This design was run with a modified .lib file in place of the original IHP SG13G2 PDK's. Gate delays, capacitances and power were changed (see the excerpt below), so these are not the results of the original IHP SG13G2. The PDK's .lef, .gds and wire RC files are unchanged.

[src/rtl/hms_clock_pkg.sv]
// Shared types and constants for the HH.MM.SS clock: modes, 7-segment glyphs,
// digit enables and small arithmetic helpers.
package hms_clock_pkg;

    localparam int unsigned TIME_W = 6;

    typedef enum logic [1:0] {
        RUN      = 2'd0,
        PAUSE    = 2'd1,
        SET_HOUR = 2'd2,
        SET_MIN  = 2'd3
    } mode_t;

    // Active-low segments, bit 7 = decimal point (off), bits 6:0 = g..a
    localparam logic [7:0] NUMBER_0  = 8'hC0;
    localparam logic [7:0] NUMBER_1  = 8'hF9;
    localparam logic [7:0] NUMBER_2  = 8'hA4;
    localparam logic [7:0] NUMBER_3  = 8'hB0;
    localparam logic [7:0] NUMBER_4  = 8'h99;
    localparam logic [7:0] NUMBER_5  = 8'h92;
    localparam logic [7:0] NUMBER_6  = 8'h82;
    localparam logic [7:0] NUMBER_7  = 8'hF8;
    localparam logic [7:0] NUMBER_8  = 8'h80;
    localparam logic [7:0] NUMBER_9  = 8'h90;
    localparam logic [7:0] SEG_BLANK = 8'hFF;
    localparam logic [7:0] DP_MASK   = 8'h7F;

    localparam logic [5:0] DIGIT_BLOCK_1 = 6'b111110;
    localparam logic [5:0] DIGIT_BLOCK_2 = 6'b111101;
    localparam logic [5:0] DIGIT_BLOCK_3 = 6'b111011;
    localparam logic [5:0] DIGIT_BLOCK_4 = 6'b110111;
    localparam logic [5:0] DIGIT_BLOCK_5 = 6'b101111;
    localparam logic [5:0] DIGIT_BLOCK_6 = 6'b011111;

    function automatic logic [7:0] seg_of(input logic [3:0] digit);
        case (digit)
            4'd0:    seg_of = NUMBER_0;
            4'd1:    seg_of = NUMBER_1;
            4'd2:    seg_of = NUMBER_2;
            4'd3:    seg_of = NUMBER_3;
            4'd4:    seg_of = NUMBER_4;
            4'd5:    seg_of = NUMBER_5;
            4'd6:    seg_of = NUMBER_6;
            4'd7:    seg_of = NUMBER_7;
            4'd8:    seg_of = NUMBER_8;
            4'd9:    seg_of = NUMBER_9;
            default: seg_of = SEG_BLANK;
        endcase
    endfunction

    function automatic logic [TIME_W-1:0] wrap_inc(input logic [TIME_W-1:0] v,
                                                   input logic [TIME_W-1:0] max);
        return (v == max) ? '0 : v + 1'b1;
    endfunction

    function automatic logic [3:0] units_of(input logic [TIME_W-1:0] v);
        return 4'(v % TIME_W'(10));
    endfunction

    function automatic logic [3:0] tens_of(input logic [TIME_W-1:0] v);
        return 4'(v / TIME_W'(10));
    endfunction

endpackage

[src/rtl/hms_clock_key_debounce.sv]
// Active-low key conditioner: 2-flop synchroniser, stability counter and a
// single-cycle press pulse when a new low level is accepted.
module key_debounce #(
    parameter int unsigned DEBOUNCE_CYCLES = 500_000
) (
    input  logic clk,
    input  logic rst,
    input  logic key_n,
    output logic press
);
    localparam int unsigned CNT_W = (DEBOUNCE_CYCLES > 1) ? $clog2(DEBOUNCE_CYCLES) : 1;

    logic             sync1_q, sync2_q;
    logic             stable_q, stable_d;
    logic             press_q, press_d;
    logic [CNT_W-1:0] cnt_q, cnt_d;

    // Count consecutive samples that disagree with the accepted level
    always_comb begin
        cnt_d    = '0;
        stable_d = stable_q;
        press_d  = 1'b0;
        if (sync2_q != stable_q) begin
            if (cnt_q == CNT_W'(DEBOUNCE_CYCLES - 1)) begin
                stable_d = sync2_q;
                press_d  = ~sync2_q;
            end else begin
                cnt_d = cnt_q + 1'b1;
            end
        end
    end

    always_ff @(posedge clk) begin
        if (rst) begin
            sync1_q  <= 1'b1;
            sync2_q  <= 1'b1;
            stable_q <= 1'b1;
            press_q  <= 1'b0;
            cnt_q    <= '0;
        end else begin
            sync1_q  <= key_n;
            sync2_q  <= sync1_q;
            stable_q <= stable_d;
            press_q  <= press_d;
            cnt_q    <= cnt_d;
        end
    end

    assign press = press_q;

endmodule

[src/rtl/hms_clock.sv]
// 24-hour HH.MM.SS clock with set mode and 6-digit multiplexed 7-segment scan.
// Optional HMS_CLOCK_BLINK_EN blinks the digits being edited in set modes.
module hms_clock
    import hms_clock_pkg::*;
#(
    parameter int unsigned CLK_HZ          = 50_000_000,
    parameter int unsigned SCAN_DIV        = 50_000,
    parameter int unsigned DEBOUNCE_CYCLES = 500_000
) (
    input  logic       clk,
    input  logic       rst,
    input  logic       key_mode,
    input  logic       key_pause,
    input  logic       key_inc,
    output logic [7:0] number,
    output logic [5:0] digit_block,
    output logic [1:0] mode
);
    localparam int unsigned PRESC_W = (CLK_HZ > 1) ? $clog2(CLK_HZ) : 1;
    localparam int unsigned SCAN_W  = (SCAN_DIV > 1) ? $clog2(SCAN_DIV) : 1;

    logic mode_p, pause_p, inc_p;
    logic mode_win_c, pause_win_c, inc_win_c, tick_c;

    mode_t               mode_q, mode_d;
    logic [PRESC_W-1:0]  presc_q, presc_d;
    logic [TIME_W-1:0]   sec_q, sec_d, min_q, min_d, hr_q, hr_d;
    logic [SCAN_W-1:0]   scan_q, scan_d;
    logic [5:0]          digit_q, digit_d, next_digit_c;
    logic [7:0]          number_q, number_d, pattern_c;
    logic [3:0]          glyph_c;
    logic                dp_c, edit_hr_c, edit_min_c, blink_on_c;

    key_debounce #(.DEBOUNCE_CYCLES(DEBOUNCE_CYCLES)) u_key_mode (
        .clk(clk), .rst(rst), .key_n(key_mode), .press(mode_p));
    key_debounce #(.DEBOUNCE_CYCLES(DEBOUNCE_CYCLES)) u_key_pause (
        .clk(clk), .rst(rst), .key_n(key_pause), .press(pause_p));
    key_debounce #(.DEBOUNCE_CYCLES(DEBOUNCE_CYCLES)) u_key_inc (
        .clk(clk), .rst(rst), .key_n(key_inc), .press(inc_p));

    // Priority: mode over pause over inc
    assign mode_win_c  = mode_p;
    assign pause_win_c = pause_p & ~mode_p;
    assign inc_win_c   = inc_p & ~mode_p & ~pause_p;
    assign tick_c      = (mode_q == RUN) && (presc_q == PRESC_W'(CLK_HZ - 1));

    // Mode FSM, prescaler and time counters; ticks use the registered mode
    always_comb begin
        mode_d  = mode_q;
        presc_d = presc_q;
        sec_d   = sec_q;
        min_d   = min_q;
        hr_d    = hr_q;
        if (mode_q == RUN) presc_d = tick_c ? '0 : presc_q + 1'b1;
        if (tick_c) begin
            sec_d = wrap_inc(sec_q, TIME_W'(59));
            if (sec_q == TIME_W'(59)) begin
                min_d = wrap_inc(min_q, TIME_W'(59));
                if (min_q == TIME_W'(59)) hr_d = wrap_inc(hr_q, TIME_W'(23));
            end
        end
        case (mode_q)
            RUN, PAUSE: begin
                if (mode_win_c) begin
                    mode_d  = SET_HOUR;
                    presc_d = '0;
                end else if (pause_win_c) begin
                    mode_d = (mode_q == RUN) ? PAUSE : RUN;
                end
            end
            SET_HOUR: begin
                if (mode_win_c)     mode_d = SET_MIN;
                else if (inc_win_c) hr_d   = wrap_inc(hr_q, TIME_W'(23));
            end
            SET_MIN: begin
                if (mode_win_c) begin
                    mode_d  = RUN;
                    sec_d   = '0;
                    presc_d = '0;
                end else if (inc_win_c) begin
                    min_d = wrap_inc(min_q, TIME_W'(59));
                end
            end
        endcase
    end

`ifdef HMS_CLOCK_BLINK_EN
    logic [PRESC_W-1:0] blink_q, blink_d;

    assign blink_d    = (blink_q == PRESC_W'(CLK_HZ - 1)) ? '0 : blink_q + 1'b1;
    assign blink_on_c = (blink_q < PRESC_W'(CLK_HZ / 2));

    always_ff @(posedge clk) begin
        if (rst) blink_q <= '0;
        else     blink_q <= blink_d;
    end
`else
    assign blink_on_c = 1'b0;
`endif

    assign next_digit_c = {digit_q[4:0], digit_q[5]};

    // Glyph for the digit that becomes active at the next scan wrap
    always_comb begin
        glyph_c    = '0;
        dp_c       = 1'b0;
        edit_hr_c  = 1'b0;
        edit_min_c = 1'b0;
        case (next_digit_c)
            DIGIT_BLOCK_1: glyph_c = units_of(sec_q);
            DIGIT_BLOCK_2: glyph_c = tens_of(sec_q);
            DIGIT_BLOCK_3: begin glyph_c = units_of(min_q); dp_c = 1'b1; edit_min_c = 1'b1; end
            DIGIT_BLOCK_4: begin glyph_c = tens_of(min_q);  edit_min_c = 1'b1; end
            DIGIT_BLOCK_5: begin glyph_c = units_of(hr_q);  dp_c = 1'b1; edit_hr_c = 1'b1; end
            DIGIT_BLOCK_6: begin glyph_c = tens_of(hr_q);   edit_hr_c = 1'b1; end
            default: ;
        endcase
        if (blink_on_c && ((edit_hr_c && mode_q == SET_HOUR) || (edit_min_c && mode_q == SET_MIN)))
            pattern_c = SEG_BLANK;
        else
            pattern_c = seg_of(glyph_c) & (dp_c ? DP_MASK : SEG_BLANK);
    end

    // Scan: digit enable and segment pattern update together at wrap
    always_comb begin
        scan_d   = scan_q + 1'b1;
        digit_d  = digit_q;
        number_d = number_q;
        if (scan_q == SCAN_W'(SCAN_DIV - 1)) begin
            scan_d   = '0;
            digit_d  = next_digit_c;
            number_d = pattern_c;
        end
    end

    always_ff @(posedge clk) begin
        if (rst) begin
            mode_q   <= RUN;
            presc_q  <= '0;
            sec_q    <= '0;
            min_q    <= '0;
            hr_q     <= '0;
            scan_q   <= '0;
            digit_q  <= DIGIT_BLOCK_1;
            number_q <= SEG_BLANK;
        end else begin
            mode_q   <= mode_d;
            presc_q  <= presc_d;
            sec_q    <= sec_d;
            min_q    <= min_d;
            hr_q     <= hr_d;
            scan_q   <= scan_d;
            digit_q  <= digit_d;
            number_q <= number_d;
        end
    end

    assign number      = number_q;
    assign digit_block = digit_q;
    assign mode        = mode_q;

endmodule

[config.mk]
export PLATFORM = ihp-sg13g2
export DESIGN_NAME = hms_clock
export DESIGN_NICKNAME = d
export VERILOG_FILES = /design/src/rtl/hms_clock_pkg.sv /design/src/rtl/hms_clock_key_debounce.sv /design/src/rtl/hms_clock.sv
export SDC_FILE = /design/constraint.sdc
export NUM_CORES = 1
export LEC_CHECK = 0
export ABC_AREA = 1
export BUFFER_PORTS_ARGS = -buffer_cell sg13g2_buf_2
export CAP_MARGIN = 10
export CORE_MARGIN = 24
export CORE_UTILIZATION = 40
export CTS_CLUSTER_DIAMETER = 50
export DETAILED_ROUTE_END_ITERATION = 10
export GPL_ROUTABILITY_DRIVEN = 0
export LIB_FILES = /design/modified/sg13g2_stdcell_typ_1p20V_25C.lib
export SLEW_MARGIN = 20
export SYNTH_ARGS = -nofsm -noshare
export SYNTH_HDL_FRONTEND = slang
export SYNTH_SLANG_ARGS = --single-unit
export TNS_END_PERCENT = 20
[constraint.sdc]
create_clock -name clk -period 1.7 [get_ports clk]
set_input_delay 0.255 -clock clk [delete_from_list [all_inputs] [get_ports clk]]
set_output_delay 0.255 -clock clk [all_outputs]
set_load 0.01 [all_outputs]
[ihp-sg13g2_excerpts/config.mk]
# From ihp-sg13g2/config.mk (excerpt)
# A value set with ?= is a default, which the design's own settings replace.
export DONT_USE_CELLS += \
sg13g2_lgcp_1 \
sg13g2_sighold \
sg13g2_slgcp_1 \
sg13g2_dfrbp_2
export IO_PLACER_V ?= Metal2
export IO_PLACER_H ?= Metal3
export CORE_MARGIN ?= 17.5
export PLACE_DENSITY ?= 0.65
export MIN_ROUTING_LAYER    ?= Metal2
export MAX_ROUTING_LAYER    ?= Metal5
[ihp-sg13g2_excerpts/tech.lef]
# From ihp-sg13g2/lef/sg13g2_tech.lef (excerpt)
LAYER Metal2
  TYPE ROUTING ;
  DIRECTION VERTICAL ;
  PITCH 0.48 ;
  WIDTH 0.20 ;
END Metal2
LAYER Metal3
  TYPE ROUTING ;
  DIRECTION HORIZONTAL ;
  PITCH 0.42 ;
  WIDTH 0.20 ;
END Metal3
LAYER Metal4
  TYPE ROUTING ;
  DIRECTION VERTICAL ;
  PITCH 0.48 ;
  WIDTH 0.20 ;
END Metal4
LAYER Metal5
  TYPE ROUTING ;
  DIRECTION HORIZONTAL ;
  PITCH 0.42 ;
  WIDTH 0.20 ;
END Metal5
# From ihp-sg13g2/lef/sg13g2_stdcell.lef (excerpt)
SITE CoreSite
  CLASS CORE ;
  SIZE 0.48 BY 3.78 ;
END CoreSite
[ihp-sg13g2_excerpts/setRC.tcl]
# From ihp-sg13g2/setRC.tcl (excerpt)
# kohm/um and pF/um, for estimates until the routed wires are extracted.
set_layer_rc -layer Metal2 -resistance 2.53519E-03 -capacitance 1.69121E-04
set_layer_rc -layer Metal3 -resistance 1.54329E-03 -capacitance 1.82832E-04
set_layer_rc -layer Metal4 -resistance 6.31424E-04 -capacitance 1.66454E-04
set_layer_rc -layer Metal5 -resistance 6.84051E-04 -capacitance 8.57431E-05
set_wire_rc -signal -resistance 2.07259E-03 -capacitance 1.73072E-04
set_wire_rc -clock -resistance 2.48603E-03 -capacitance 1.44812E-04
[ihp-sg13g2_excerpts/modified/cells.lib]
/* modified .lib: these are not the original PDK's values */
/* An excerpt, not the whole library; the values are the modified ones that the flow read. Cells:
   for some kinds of gate, the type with the most instances after synthesis (run 1). It also covers
   part of the worst setup path after synthesis (run 1). Some of that path's arcs have their delay
   table, with only the index points near the path's slews and loads. Of an arc's conditions, only
   those that set its delay on the path are kept. Further tables are examples, with their first few
   index points only. Everything else is left out. */
/* /design/modified/sg13g2_stdcell_typ_1p20V_25C.lib (modified) */
library (sg13g2_stdcell_typ_1p20V_25C) {
  delay_model : table_lookup;
  capacitive_load_unit (1,pf);
  leakage_power_unit : "1pW";
  time_unit : "1ns";
  voltage_unit : "1V";
  nom_voltage : 1.2;
  power_lut_template (POWER_7x7ds1) {
    variable_1 : input_transition_time;
    variable_2 : total_output_net_capacitance;
  }
  lu_table_template (TIMING_DELAY_7x7ds1) {
    variable_1 : input_net_transition;
    variable_2 : total_output_net_capacitance;
  }
  power_lut_template (passive_POWER_7x1ds1) {
    variable_1 : input_transition_time;
  }
  cell (sg13g2_a21oi_1) {
    area : 9.072;
    cell_leakage_power : 156.833;
    pin (Y) {
      direction : "output";
      function : "!((A1*A2)+B1)";
      timing () {
        related_pin : "A1";
        timing_sense : negative_unate;
        timing_type : combinational;
        cell_rise (TIMING_DELAY_7x7ds1) {
          index_1 ("0.0186, 0.0966");
          index_2 ("0.001, 0.0234");
          values ( \
            "0.0605142, 0.230527", \
            "0.0937157, 0.272399" \
          );
        }
      }
    }
    pin (A1) {
      direction : "input";
      capacitance : 0.00304406;
    }
    pin (A2) {
      direction : "input";
      capacitance : 0.00307998;
    }
    pin (B1) {
      direction : "input";
      capacitance : 0.00290707;
    }
  }
  cell (sg13g2_and3_1) {
    area : 12.7008;
    cell_leakage_power : 206.793;
    pin (X) {
      direction : "output";
      function : "(A*B*C)";
      timing () {
        related_pin : "A";
        timing_sense : positive_unate;
        timing_type : combinational;
        cell_rise (TIMING_DELAY_7x7ds1) {
          index_1 ("0.0186, 0.0966, 0.174");
          index_2 ("0.001, 0.0234, 0.039");
          values ( \
            "0.122265, 0.225091, 0.284881", \
            "0.165512, 0.269032, 0.329214", \
            "0.196995, 0.302603, 0.362814" \
          );
        }
      }
    }
    pin (A) {
      direction : "input";
      capacitance : 0.00223143;
    }
    pin (B) {
      direction : "input";
      capacitance : 0.00221268;
    }
    pin (C) {
      direction : "input";
      capacitance : 0.00221978;
    }
  }
  cell (sg13g2_buf_1) {
    area : 7.2576;
    cell_leakage_power : 112.523;
    pin (X) {
      direction : "output";
      function : "A";
    }
    pin (A) {
      direction : "input";
      capacitance : 0.00219549;
    }
  }
  cell (sg13g2_buf_2) {
    area : 9.072;
    pin (X) {
      direction : "output";
      function : "A";
      timing () {
        related_pin : "A";
        timing_sense : positive_unate;
        timing_type : combinational;
        cell_fall (TIMING_DELAY_7x7ds1) {
          index_1 ("0.0186, 0.0966, 0.174");
          index_2 ("0.001, 0.0468, 0.078");
          values ( \
            "0.0622687, 0.125019, 0.16086", \
            "0.0992753, 0.163352, 0.199279", \
            "0.123606, 0.189625, 0.225709" \
          );
        }
      }
    }
    pin (A) {
      direction : "input";
      capacitance : 0.00254068;
    }
  }
  cell (sg13g2_dfrbpq_1) {
    area : 48.9888;
    cell_leakage_power : 663.671;
    pin (Q) {
      direction : "output";
      function : "IQ";
      timing () {
        related_pin : "CLK";
        timing_sense : non_unate;
        timing_type : rising_edge;
        cell_fall (TIMING_DELAY_7x7ds1) {
          index_1 ("0.0186, 0.0966");
          index_2 ("0.001, 0.0234");
          values ( \
            "0.171256, 0.232121", \
            "0.213002, 0.274007" \
          );
        }
      }
    }
    pin (CLK) {
      direction : "input";
      capacitance : 0.00243732;
      internal_power () {
        rise_power (passive_POWER_7x1ds1) {
          index_1 ("0.0186, 0.0966");
          values ( \
            "0.0154655, 0.0149247" \
          );
        }
      }
    }
    pin (D) {
      direction : "input";
      capacitance : 0.00124927;
    }
    pin (RESET_B) {
      direction : "input";
      capacitance : 0.00447626;
    }
    ff (IQ,IQN) {
      clear : "RESET_B'";
      clocked_on : "CLK";
      next_state : "D";
    }
  }
  cell (sg13g2_inv_1) {
    area : 5.4432;
    cell_leakage_power : 53.5527;
    pin (Y) {
      direction : "output";
      function : "!(A)";
      timing () {
        related_pin : "A";
        timing_sense : negative_unate;
        timing_type : combinational;
        cell_rise (TIMING_DELAY_7x7ds1) {
          index_1 ("0.0186, 0.0966");
          index_2 ("0.001, 0.0234, 0.039");
          values ( \
            "0.0308471, 0.127345, 0.192206", \
            "0.0597501, 0.191068, 0.258513" \
          );
        }
      }
      internal_power () {
        related_pin : "A";
        rise_power (POWER_7x7ds1) {
          index_1 ("0.0186, 0.0966");
          index_2 ("0.001, 0.0234");
          values ( \
            "0.00201943, 0.00259686", \
            "0.00201883, 0.00227543" \
          );
        }
      }
    }
    pin (A) {
      direction : "input";
      capacitance : 0.00197854;
    }
  }
  cell (sg13g2_nand2_1) {
    area : 7.2576;
    cell_leakage_power : 92.62;
    pin (Y) {
      direction : "output";
      function : "!(A*B)";
      internal_power () {
        related_pin : "B";
        rise_power (POWER_7x7ds1) {
          index_1 ("0.0186, 0.0966, 0.174");
          index_2 ("0.001, 0.0234");
          values ( \
            "0.00253196, 0.00272346", \
            "0.00233394, 0.00254677", \
            "0.00248495, 0.00246672" \
          );
        }
      }
    }
    pin (A) {
      direction : "input";
      capacitance : 0.0023376;
    }
    pin (B) {
      direction : "input";
      capacitance : 0.00241228;
    }
  }
  cell (sg13g2_nand2b_1) {
    area : 9.072;
    pin (Y) {
      direction : "output";
      function : "!(!A_N*B)";
      timing () {
        related_pin : "B";
        timing_sense : negative_unate;
        timing_type : combinational;
        cell_fall (TIMING_DELAY_7x7ds1) {
          index_1 ("0.0966, 0.174");
          index_2 ("0.001, 0.0234");
          values ( \
            "0.059334, 0.162927", \
            "0.0731631, 0.192866" \
          );
        }
      }
    }
    pin (A_N) {
      direction : "input";
      capacitance : 0.00181617;
    }
    pin (B) {
      direction : "input";
      capacitance : 0.00245055;
    }
  }
  cell (sg13g2_nor2_2) {
    area : 10.8864;
    cell_leakage_power : 202.35;
    pin (Y) {
      direction : "output";
      function : "!(A+B)";
      timing () {
        related_pin : "B";
        timing_sense : negative_unate;
        timing_type : combinational;
        cell_rise (TIMING_DELAY_7x7ds1) {
          index_1 ("0.0186, 0.0966");
          index_2 ("0.001, 0.0234");
          values ( \
            "0.0465913, 0.148976", \
            "0.0773774, 0.199863" \
          );
        }
      }
    }
    pin (A) {
      direction : "input";
      capacitance : 0.00406232;
    }
    pin (B) {
      direction : "input";
      capacitance : 0.00392302;
    }
  }
  cell (sg13g2_o21ai_1) {
    area : 9.072;
    cell_leakage_power : 188.694;
    pin (Y) {
      direction : "output";
      function : "!((A1+A2)*B1)";
      timing () {
        related_pin : "A1";
        timing_sense : negative_unate;
        timing_type : combinational;
        cell_rise (TIMING_DELAY_7x7ds1) {
          index_1 ("0.0186, 0.0966, 0.174");
          index_2 ("0.001, 0.0234");
          values ( \
            "0.0828835, 0.277297", \
            "0.118232, 0.31748", \
            "0.141216, 0.351869" \
          );
        }
      }
    }
    pin (A1) {
      direction : "input";
      capacitance : 0.00313554;
    }
    pin (A2) {
      direction : "input";
      capacitance : 0.00310676;
    }
    pin (B1) {
      direction : "input";
      capacitance : 0.00298496;
    }
  }
  cell (sg13g2_or2_1) {
    area : 9.072;
    cell_leakage_power : 175.789;
    pin (X) {
      direction : "output";
      function : "(A+B)";
      timing () {
        related_pin : "A";
        timing_sense : positive_unate;
        timing_type : combinational;
        cell_rise (TIMING_DELAY_7x7ds1) {
          index_1 ("0.0186, 0.0966");
          index_2 ("0.001, 0.0234");
          values ( \
            "0.049039, 0.106437", \
            "0.0813714, 0.139224" \
          );
        }
      }
    }
    pin (A) {
      direction : "input";
      capacitance : 0.001975;
    }
    pin (B) {
      direction : "input";
      capacitance : 0.0018377;
    }
  }
  cell (sg13g2_tiehi) {
    area : 7.2576;
    cell_leakage_power : 83.6152;
    pin (L_HI) {
      direction : "output";
      function : "1";
    }
  }
  cell (sg13g2_xnor2_1) {
    area : 14.5152;
    cell_leakage_power : 225.93;
    pin (Y) {
      direction : "output";
      function : "!(A^B)";
      timing () {
        related_pin : "B";
        timing_sense : positive_unate;
        timing_type : combinational;
        when : "A";
        cell_fall (TIMING_DELAY_7x7ds1) {
          index_1 ("0.0186, 0.0966, 0.174");
          index_2 ("0.001, 0.0234");
          values ( \
            "0.100716, 0.228466", \
            "0.145541, 0.276669", \
            "0.174647, 0.307395" \
          );
        }
      }
    }
    pin (A) {
      direction : "input";
      capacitance : 0.004385;
    }
    pin (B) {
      direction : "input";
      capacitance : 0.00396888;
    }
  }
}
The following results are with the modified .lib, not the original.
* Use of the excerpt's cells after synthesis (run 1)
** Instances and area
- inv_1 :: count 217, area of all instances 1181.2 sq um
- nand2_1 :: count 197, area of all instances 1429.7 sq um
- dfrbpq_1 :: count 145, area of all instances 7103.4 sq um
- o21ai_1 :: count 51, area of all instances 462.7 sq um
- nand2b_1 :: count 47, area of all instances 426.4 sq um
- a21oi_1 :: count 42, area of all instances 381.0 sq um
- nor2_2 :: count 28, area of all instances 304.8 sq um
- and3_1 :: count 19, area of all instances 241.3 sq um
- buf_1 :: count 12, area of all instances 87.1 sq um
- or2_1 :: count 10, area of all instances 90.7 sq um
- xnor2_1 :: count 5, area of all instances 72.6 sq um
- buf_2 :: count 4, area of all instances 36.3 sq um
- tiehi :: count 1, area of all instances 7.3 sq um
- other types (13) :: count 229, area of all instances 2182.5 sq um
- all cells :: count 1007, area of all instances 14006.9 sq um

* Cell delays on the worst setup path before layout (run 1)
Ideal clock, no wire load.
** Launch
- Path kind :: register to register
- Launch clock arrival :: 0.0000 ns
** Arc by arc
- dfrbpq_1 :: timing arc CLK to Q, transitions rise to fall, input transition 0.0000 ns, fanout 2, load capacitance 0.0125 pF, cell delay 0.1925 ns
- buf_2 :: timing arc A to X, transitions fall to fall, input transition 0.0527 ns, fanout 6, load capacitance 0.0168 pF, cell delay 0.1003 ns
- nor2_2 :: timing arc B to Y, transitions fall to rise, input transition 0.0403 ns, fanout 4, load capacitance 0.0120 pF, cell delay 0.1082 ns
- nand3_1 :: timing arc A to Y, transitions rise to fall, input transition 0.1086 ns, fanout 1, load capacitance 0.0020 pF, cell delay 0.0761 ns
- nor3_1 :: timing arc C to Y, transitions fall to rise, input transition 0.0558 ns, fanout 1, load capacitance 0.0026 pF, cell delay 0.1214 ns
- nand2b_1 :: timing arc B to Y, transitions rise to fall, input transition 0.1162 ns, fanout 2, load capacitance 0.0048 pF, cell delay 0.0809 ns
- nor2b_1 :: timing arc A to Y, transitions fall to rise, input transition 0.0504 ns, fanout 2, load capacitance 0.0044 pF, cell delay 0.0982 ns
- nand2_1 :: timing arc A to Y, transitions rise to fall, input transition 0.0911 ns, fanout 4, load capacitance 0.0121 pF, cell delay 0.1033 ns
- nor2_2 :: timing arc B to Y, transitions fall to rise, input transition 0.0864 ns, fanout 4, load capacitance 0.0111 pF, cell delay 0.1273 ns
- nand3_1 :: timing arc A to Y, transitions rise to fall, input transition 0.1105 ns, fanout 1, load capacitance 0.0023 pF, cell delay 0.0787 ns
- nand2_1 :: timing arc A to Y, transitions fall to rise, input transition 0.0684 ns, fanout 4, load capacitance 0.0090 pF, cell delay 0.0620 ns
- nand3_1 :: timing arc A to Y, transitions rise to fall, input transition 0.0542 ns, fanout 1, load capacitance 0.0022 pF, cell delay 0.0610 ns
- buf_1 :: timing arc A to X, transitions fall to fall, input transition 0.0480 ns, fanout 4, load capacitance 0.0111 pF, cell delay 0.0921 ns
- inv_1 :: timing arc A to Y, transitions fall to rise, input transition 0.0455 ns, fanout 2, load capacitance 0.0054 pF, cell delay 0.0620 ns
- nand3_1 :: timing arc A to Y, transitions rise to fall, input transition 0.0527 ns, fanout 2, load capacitance 0.0063 pF, cell delay 0.0859 ns
- xnor2_1 :: timing arc B to Y, transitions fall to fall, input transition 0.0795 ns, fanout 1, load capacitance 0.0020 pF, cell delay 0.1415 ns
- nor2_1 :: timing arc B to Y, transitions fall to rise, input transition 0.0496 ns, fanout 1, load capacitance 0.0012 pF, cell delay 0.0690 ns
** End of the path
- Arrival time :: 1.6603 ns
- Required time :: 1.5590 ns
- Setup slack :: -0.1013 ns

The following results are with the modified .lib, not the original.
==> impl_metrics.py, run 1 <==
metrics = {
    "run_status": {
        "status": "complete, but fails checks",
        "violations": "fanout limit, setup timing",
    },
    "job": {
        "cap_violations": 0,
    },
    "critical_path": {
        "critical_path_required_ns": 1.94,
        "worst_path_most_repeated_cell": "nand2_2",
        "path_cells": "nand2_2 -> nor2_2 -> buf_8 -> nand2_2 -> buf_1 -> inv_2 -> nand2_2 -> o21ai_1 -> inv_1 -> o21ai_1 -> inv_2 -> buf_1 -> nand2_2 -> inv_2 -> nand2_2 -> nand2_2 -> nand2_2 -> nand2_2 -> buf_1 -> nand2b_1 -> nand3_1 -> nand2_1",
        "slowest_delay_ns": 0.22,
        "start_kind": "flip-flop",
        "cp_slowest_cell": "dfrbpq_2",
        "worst-path-max-fanout": 6,
        "arrival_ns": 2.10,
        "endpoint_kind": "flip-flop",
        "worstSetupPathType": "reg2reg",
    },
    "floorplanning": {
        "rows": 48,
        "die_w_um": 235.1,
        "die_h_um": 235.1,
        "initial_utilization": 0.4135,
        "fp.coreArea_um2": 33880,
        "die-area_um2": 55290,
        "tap_cells": 0,
        "num_io_pins": 21,
    },
    "global_routing": {
        "grt_pass1_vias": 6944,
        "grt_max_degree": 17,
        "grt_use_metal3": 0.09004,
        "use_metal4": 0.0003171,
        "grt_usage": 0.05657,
        "grt_overflow": 0,
        "grt_util_metal2": 0.1413,
        "grt_antenna_before_repair": 0,
        "busiest_layer": "Metal2",
        "grt_pass1_wl_um": 37890,
    },
    "synth": {
        "synth_top_area_frac": 0.5071,
        "synth_warnings": 1,
        "yosysSeqAreaShare": 0.5071,
        "netlist_area_um2": 14010,
        "netlist.top_cell.by_area": "dfrbpq_1",
        "synth_area_leaders": "dfrbpq_1, nand2_1, inv_1",
        "synth.most_common_cell": "inv_1",
        "ys_seq_elements": 145,
        "synth_ff_type": "dfrbpq_1",
        "yosys.cell_types.count": 26,
        "synth_cells": 1007,
        "synth_commonest_cells": "inv_1, nand2_1, dfrbpq_1",
        "syn_area_per_cell_um2": 13.91,
    },
    "sta": {
        "worstMarginPinSlew_ns": 0.2929,
        "slew_viol_final": 0,
        "finClkSkew_ns": 0.009258,
        "holdWs_ns": 0.04636,
        "max_freq_mhz": 537.0,
        "setup_violations": 18,
        "post-route-period-util": 1.095,
        "setup_ws_ns": -0.1623,
        "min_period_ns": 1.862,
        "maxSlewHeadroom": 0.8832,
        "hold_viol": 0,
        "grt_setup_unrepaired": "yes",
        "drv_fanout": 1,
    },
    "cts": {
        "clkSlewWorstSetupHoldPaths_ns": 0.02,
        "cts_buffer_depth": 3,
        "htree_levels": 5,
        "cts-hold-fix-buffers": 0,
        "cts.sinks": 145,
        "tritoncts": "done",
        "cts-buffers-inserted": 49,
        "cts_root_buf": "buf_8",
        "clk-insertion-delay-late_ns": 0.38,
    },
    "power_and_ir_drop": {
        "ir_drop_mv": 21.04,
        "p_per_area_nw_per_um2": 630.9,
        "power_leakage_nw": 1428,
        "finalPower_mw": 11.83,
    },
    "placed_design": {
        "pre_cts_ws_ns": -0.2168,
        "detailed_place.area_um2": 16310,
        "port-buffer-count": 20,
        "hpwlAfterDp_um": 16430,
    },
    "detailed_routing": {
        "vias_per_cell": 4.906,
        "vias": 6962,
        "first_iter_violations": 304,
        "drtAntennaViolNets": 0,
        "first_pass_iters": 5,
        "wl_per_cell_um": 16.03,
        "wl_um": 22750,
        "drcViolationCount": 0,
    },
    "final_layout": {
        "fin_nets": 1411,
        "drive_above_1_share": 0.1994,
        "fillers": 1933,
        "finalInstanceArea_um2": 18750,
        "layout-area-overhead-vs-synth_pct": 33.89,
        "n_antenna_cell": 0,
    },
    "min_path": {
        "hold_path.class": "in2reg",
    },
}
==> report_power, final <==
| part | switching (mW) | internal (mW) |
|---|---|---|
| sequential | 0.00489 | 6.41 |
| combinational | 0.0783 | 0.0453 |
| clock | 1.16 | 4.13 |
| total | 1.24 | 10.6 |
==> final cells by class <==
cell class                      count  area (um^2)  share of cell area
Clock buffer                       64         1640             0.08746
Inverter                          223         1330             0.07092
Timing Repair Buffer              220         1736             0.09259
Multi-Input combinational cell    622         5877              0.3134
Sequential cell                   145         7118              0.3795
Tie cell                          145         1052             0.05611
==> sequential cells by signal, indices dropped and copies added, names as in the netlist, 2 cells and up <==
register	flops
mode	2
number	8
min_q	6
presc_q	26
u_key_pause.cnt_q	19
hr_q	6
digit_block	6
u_key_inc.cnt_q	19
sec_q	6
scan_q	16
u_key_mode.cnt_q	19
==> through the flow <==
stage | util | std cells | setup TNS, ns
finish | 0.5536 | 1419 | -1.623
global route | 0.5536 | 1419 | -8.508
CTS | 0.5402 | 1402 | -1.667
detailed placement | 0.4814 | 1312 | -2.677
global placement | 0.4814 | 1312 | -1.980
floorplan | - | 1151 | -0.6291
==> layer usage <==
metal | up-vias | wire length, um
Metal3 | 90 | 9428
Metal1 | 3963 | -
Metal4 | 2 | 434
Metal2 | 2907 | 12880
Metal5 | - | 6
==> kinds of logic (layout without fill, tap and decap cells) <==
logic type,Yosys count,count (layout),synth area share
flip-flops,145,145,0.5071
buffers and inverters,239,507,0.09625
AO/OA/AOI/OAI,106,106,0.07123
XOR/XNOR,9,9,0.009327
other,1,145,0.0005181
AND/OR/NAND/NOR,507,507,0.3155
==> critical path, delay by kind of cell (launching register included) <==
family	cells	cell delay [ns]
and+or+nand+nor	12	0.68
buffers and inverters	8	0.66
DFF	1	0.22
AOI/OAI and AO/OA	2	0.17
==> layout by cell type, fill, tap and decap left out, types with 37 or more instances in the layout <==
master	netlist	layout
a21oi_1	42	41
buf_1	12	175
buf_2	4	56
buf_8	0	37
dfrbpq_1	145	137
inv_1	217	181
nand2_1	197	136
nand2_2	11	72
nand2b_1	47	47
nand3_1	97	97
nor2_2	28	46
o21ai_1	51	51
tiehi	1	145
==> final timing paths <==
kind / from / endpoint / slack, ns / cells after the start
worst min register to register: u_key_inc.sync1_q$_SDFF_PP1_ / u_key_inc.sync2_q$_SDFF_PP1_ / 0.28 / 1
worst max register to register: digit_block[2]$_SDFFE_PP1P_ / number[6]$_SDFFE_PP1P_ / -0.16 / 22
worst max-delay path: digit_block[2]$_SDFFE_PP1P_ / number[6]$_SDFFE_PP1P_ / -0.16 / 22
worst min-delay path: key_inc / u_key_inc.sync1_q$_SDFF_PP1_ / 0.05 / 2
==> what timing repair did <==
item | 4_1_cts | 5_1_grt
setup buffers | 27 | 28
endpoints found under the setup margin | 30 | 65
resized for setup | 54 | 94
cloned | 0 | 0
pin swaps | 21 | 39
No activity file was read; power rests on OpenSTA's default activity.
==> inputs of run 2 (changes only) <==
- SYNTH_HIERARCHICAL: default -> 1
- clock period: 1.7 -> 1.6 ns (I/O delays scaled with it)
The following results are with the modified .lib, not the original.
==> impl_metrics.py, run 2 <==
metrics = {
    "synth": {
        "synth_cells": 1015,
        "synth_commonest_cells": "inv_1, nand2_1, dfrbpq_1",
        "netlist.top_cell.by_area": "dfrbpq_1",
        "synth_top_area_frac": 0.5053,
        "syn_area_per_cell_um2": 13.85,
        "netlist_area_um2": 14060,
        "yosys.cell_types.count": 31,
        "synth.most_common_cell": "inv_1",
        "ys_seq_elements": 145,
        "synth_ff_type": "dfrbpq_1",
        "yosysSeqAreaShare": 0.5053,
        "synth_warnings": 6,
        "synth_area_leaders": "dfrbpq_1, nand2_1, inv_1",
    },
    "global_routing": {
        "grt_usage": 0.05702,
        "grt_pass1_vias": 7049,
        "grt_pass1_wl_um": 38570,
        "grt_max_degree": 17,
        "grt_antenna_before_repair": 0,
        "grt_overflow": 0,
    },
    "power_and_ir_drop": {
        "p_per_area_nw_per_um2": 668.8,
        "power_leakage_nw": 1432,
        "p_switching_mw": 1.338,
        "ir_drop_mv": 10.35,
        "switching_share": 0.1063,
        "power_frac_comb": 0.011,
        "clock_power_share": 0.448,
        "p_seq_frac": 0.541,
        "p_int_mw": 11.25,
    },
    "sta": {
        "hold_viol": 0,
        "setup_violations": 40,
        "finClkSkew_ns": 0.007739,
        "grt_setup_unrepaired": "yes",
        "max_freq_mhz": 520.2,
        "worstMarginPinSlew_ns": 0.3497,
        "min_period_ns": 1.922,
        "post-route-period-util": 1.201,
        "setup_ws_ns": -0.3223,
        "slew_viol_final": 0,
        "drv_fanout": 1,
        "maxSlewHeadroom": 0.8605,
    },
    "cts": {
        "cts_buffer_depth": 3,
        "tritoncts": "done",
        "cts.sinks": 145,
        "clkSlewWorstSetupHoldPaths_ns": 0.03,
        "cts_root_buf": "buf_8",
        "clk-insertion-delay-late_ns": 0.38,
        "cts-buffers-inserted": 49,
        "htree_levels": 5,
        "cts-hold-fix-buffers": 0,
    },
    "detailed_routing": {
        "wl_um": 23230,
        "drtAntennaViolNets": 0,
        "wl_per_cell_um": 16.21,
        "first_iter_violations": 233,
        "first_pass_iters": 5,
        "vias_per_cell": 4.930,
        "vias": 7065,
        "drcViolationCount": 0,
    },
    "critical_path": {
        "slowest_delay_ns": 0.20,
        "critPathTopFamily": "simple AND/OR/NAND/NOR gates",
        "worstSetupPathType": "reg2reg",
        "arrival_ns": 2.17,
        "critical_path_required_ns": 1.84,
        "critical_path_buf_inv_count": 4,
        "endpoint_kind": "flip-flop",
        "worst_path_most_repeated_cell": "nor2_2",
        "path_cells": "nor2_2 -> nand3_1 -> nor2_2 -> nand3_1 -> inv_2 -> nand4_1 -> nor2_2 -> buf_2 -> nand2b_2 -> nor2_2 -> nand2_2 -> nor2_2 -> nand2_2 -> nor2_2 -> inv_2 -> nand2_2 -> nand3_1 -> inv_2",
        "start_kind": "flip-flop",
        "worst-path-max-fanout": 4,
        "cp_slowest_cell": "dfrbpq_2",
    },
    "floorplanning": {
        "tap_cells": 0,
        "fp.coreArea_um2": 33970,
        "initial_utilization": 0.4139,
        "rows": 48,
        "num_io_pins": 21,
        "die_w_um": 235.5,
        "die_h_um": 235.5,
        "die-area_um2": 55450,
    },
    "run_status": {
        "status": "complete, but fails checks",
        "violations": "fanout limit, setup timing",
    },
    "final_layout": {
        "drive_above_1_share": 0.1842,
        "layout-area-overhead-vs-synth_pct": 33.87,
        "mostFrequentLayoutCells": "buf_1, inv_1, nand2_1",
        "final_common_cell": "buf_1",
        "largest-register": "presc_q",
        "fin_cells": 1433,
        "fin_nets": 1425,
        "n_antenna_cell": 0,
        "largest_reg_flops": 26,
        "fillers": 1927,
    },
    "job": {
        "cap_violations": 0,
    },
    "min_path": {
        "hold_path.class": "in2reg",
    },
    "placed_design": {
        "port-buffer-count": 20,
        "hpwlAfterDp_um": 16990,
        "pre_cts_ws_ns": -0.4063,
        "dp_cells": 1345,
    },
}
## run 2: cell type report
cell class	count	area, um^2	area share
timing repair buffer	228	1822	0.09680
sequential	145	7111	0.3778
multi-input combinational	634	5924	0.3148
inverter	217	1270	0.06749
clock buffer	64	1640	0.08716
tie	145	1052	0.05592
## run 2: metrics by stage
stage                 util  hold WS [ns]  instance area, um^2  setup TNS, ns  power (mW)
global route        0.5541      0.008543                18820         -16.28       12.86
CTS                 0.5430       0.01565                18440         -6.279       12.64
detailed placement  0.4865        0.2714                16530         -9.113       6.988
floorplan                -        0.2692                15090         -4.848       6.944
finish              0.5541       0.03630                18820         -7.168       12.59
global placement    0.4865        0.2712                16530         -6.514       6.987
## run 2: path summary, 6_finish.rpt
path / startpoint / end / slack (ns) / depth (start not counted)
hold / removal: key_pause / u_key_pause/sync1_q$_SDFF_PP1_ / 0.04 / 2
setup reg to reg: mode[0]$_SDFFE_PP0P_ / presc_q[20]$_SDFF_PP0_ / -0.32 / 18
setup / recovery: mode[0]$_SDFFE_PP0P_ / presc_q[20]$_SDFF_PP0_ / -0.32 / 18
hold reg to reg: u_key_mode/sync1_q$_SDFF_PP1_ / u_key_mode/sync2_q$_SDFF_PP1_ / 0.28 / 1
## run 2: cells by family after synthesis
group,synth area share
AND/OR/NAND/NOR,0.3201
buffers and inverters,0.09474
flip-flops,0.5053
AO/OA/AOI/OAI,0.07162
XOR/XNOR,0.006195
other,0.002065
## run 2: power groups by stage
stage | logic [mW] | clock network [mW] | registers, mW
after floorplan | 0.0811 | 0 | 6.86
after global placement | 0.123 | 0 | 6.86
after detailed placement | 0.124 | 0 | 6.86
after CTS | 0.126 | 5.71 | 6.81
after global routing | 0.155 | 5.90 | 6.81
final | 0.134 | 5.64 | 6.81
## run 2: timing repair
| action | in CTS | in global routing |
|---|---|---|
| setup buffers | 7 | 18 |
| gates resized for setup | 67 | 61 |
| setup endpoints to repair | 41 | 100 |
| pin swaps | 16 | 26 |
## run 2: per-layer routing
layer	up-vias	wire length, um	GRT usage
Metal5	-	0	0
Metal4	0	497	0
Metal3	94	9823	0.09192
Metal1	4008	-	-
Metal2	2963	12900	0.1411
==> inputs of run 3 (changes only) <==
- SKIP_CTS_REPAIR_TIMING: default -> 1
The following results are with the modified .lib, not the original.
==> impl_metrics.py, run 3 (synthesized netlist as in run 2, its figures left out) <==
metrics = {
    "critical_path": {
        "start_kind": "flip-flop",
        "worst-path-max-fanout": 5,
        "endpoint_kind": "flip-flop",
        "arrival_ns": 2.22,
        "worstSetupPathType": "reg2reg",
        "critical_path_required_ns": 1.84,
    },
    "detailed_routing": {
        "wl_per_cell_um": 16.28,
        "wl_um": 23300,
        "drcViolationCount": 0,
        "drtAntennaViolNets": 0,
        "dr_wl_metal4_um": 556,
        "first_iter_violations": 256,
        "vias_per_cell": 4.917,
        "vias": 7036,
        "first_pass_iters": 5,
        "wl_metal3_um": 9812,
        "topRoutingLayerUsed": "Metal4",
        "routedLengthmetal2_um": 12930,
    },
    "placed_design": {
        "hpwlAfterDp_um": 16990,
        "detailed_place.area_um2": 16530,
        "dp_cells": 1345,
        "port-buffer-count": 20,
    },
    "sta": {
        "maxSlewHeadroom": 0.8599,
        "slew_viol_final": 0,
        "worstMarginPinSlew_ns": 0.3513,
        "setup_ws_ns": -0.3847,
        "fin_tns_setup_ns": -9.041,
        "max_freq_mhz": 503.9,
        "drv_fanout": 1,
        "min_period_ns": 1.985,
        "finClkSkew_ns": 0.006285,
        "post-route-period-util": 1.240,
        "hold_viol": 0,
        "setup_violations": 39,
        "grt_setup_unrepaired": "yes",
    },
    "cts": {
        "cts-buffers-inserted": 49,
        "clk-insertion-delay-late_ns": 0.37,
        "cts.sinks": 145,
        "tritoncts": "done",
        "clkSlewWorstSetupHoldPaths_ns": 0.03,
        "htree_levels": 5,
        "cts_buffer_depth": 3,
        "cts_root_buf": "buf_8",
    },
    "power_and_ir_drop": {
        "p_per_area_nw_per_um2": 670.7,
        "power_leakage_nw": 1430,
        "ir_drop_mv": 13.85,
    },
    "global_routing": {
        "grt_pass1_vias": 6994,
        "grt_usage": 0.05581,
        "grt_antenna_before_repair": 0,
        "grt_max_degree": 17,
        "grt_pass1_wl_um": 37800,
        "grt_overflow": 0,
    },
    "final_layout": {
        "finalInstanceArea_um2": 18760,
        "mostFrequentLayoutCells": "inv_1, buf_1, nand2_1",
        "fin_nets": 1423,
        "largest-register": "presc_q",
        "utilization": 0.5522,
        "fillers": 1953,
        "multi_input_area_um2": 5871,
        "final_common_cell": "inv_1",
        "layout-area-overhead-vs-synth_pct": 33.43,
        "largest_reg_flops": 26,
        "register_area_um2": 7111,
        "drive_above_1_share": 0.1775,
        "fin_cells": 1431,
        "n_antenna_cell": 0,
    },
    "floorplanning": {
        "die_h_um": 235.5,
        "rows": 48,
        "die-area_um2": 55450,
        "initial_utilization": 0.4139,
        "num_io_pins": 21,
        "tap_cells": 0,
        "fp.coreArea_um2": 33970,
        "die_w_um": 235.5,
    },
    "run_status": {
        "status": "complete, but fails checks",
        "violations": "fanout limit, setup timing",
    },
    "min_path": {
        "hold_path.class": "in2reg",
    },
    "job": {
        "cap_violations": 0,
    },
}
[run 3: cell count changes in the layout (fill, tap and decap cells not counted), sizes merged]
cell  before  now
buf      292  290
[run 3: critical path, stage by stage (launching register included)]
cell      delay [ns]
dfrbpq_1        0.21
nand2_2         0.07
nor2_2          0.11
buf_2           0.10
nand3_1         0.08
buf_4           0.11
buf_8           0.08
nand3_1         0.04
nand3_1         0.12
nand2_2         0.07
inv_4           0.05
nand2_2         0.04
nand2_2         0.05
inv_2           0.04
nand3_1         0.11
buf_1           0.10
or2_1           0.09
nand2_2         0.04
nand2_2         0.05
nand2_2         0.06
nand2_2         0.06
nand2_2         0.04
nand3_1         0.08
nand2b_1        0.05
[run 3: metrics by stage]
step                      worst slack, ns  hold slack (ns)  power [mW]
after floorplan                   -0.3582           0.2692       6.944
after global placement            -0.4219           0.2712       6.987
after detailed placement          -0.4063           0.2714       6.988
after CTS                         -0.4266          0.01565       12.64
after global routing              -0.5529         0.008543       12.86
final                             -0.3847          0.03811       12.58
[run 3: power by group]
part	internal (mW)	switching, mW	total [mW]
combinational	0.0478	0.0836	0.132
sequential	6.81	0.00482	6.81
clock	4.39	1.24	5.64
[run 3: layer usage]
metal / vias to the layer above / track usage
Metal1: 4007 / -
Metal2: 2946 / 0.1360
Metal3: 83 / 0.09161
Metal4: 0 / 0
Metal5: - / 0
[run 3: final timing paths]
check,start,end,slack [ns],cells past startpoint
max,digit_block[0]$_SDFFE_PP0P_,number[5]$_SDFFE_PP1P_,-0.38,23
min,key_pause,u_key_pause/sync1_q$_SDFF_PP1_,0.04,2
max reg2reg,digit_block[0]$_SDFFE_PP0P_,number[5]$_SDFFE_PP1P_,-0.38,23
min reg2reg,u_key_mode/sync1_q$_SDFF_PP1_,u_key_mode/sync2_q$_SDFF_PP1_,0.28,1
[run 3: cell type report]
| class | instances | area share |
|---|---|---|
| Clock buffer | 64 | 0.08744 |
| Inverter | 217 | 0.06790 |
| Multi-Input combinational cell | 634 | 0.3130 |
| Sequential cell | 145 | 0.3791 |
| Tie cell | 145 | 0.05610 |
| Timing Repair Buffer | 226 | 0.09644 |
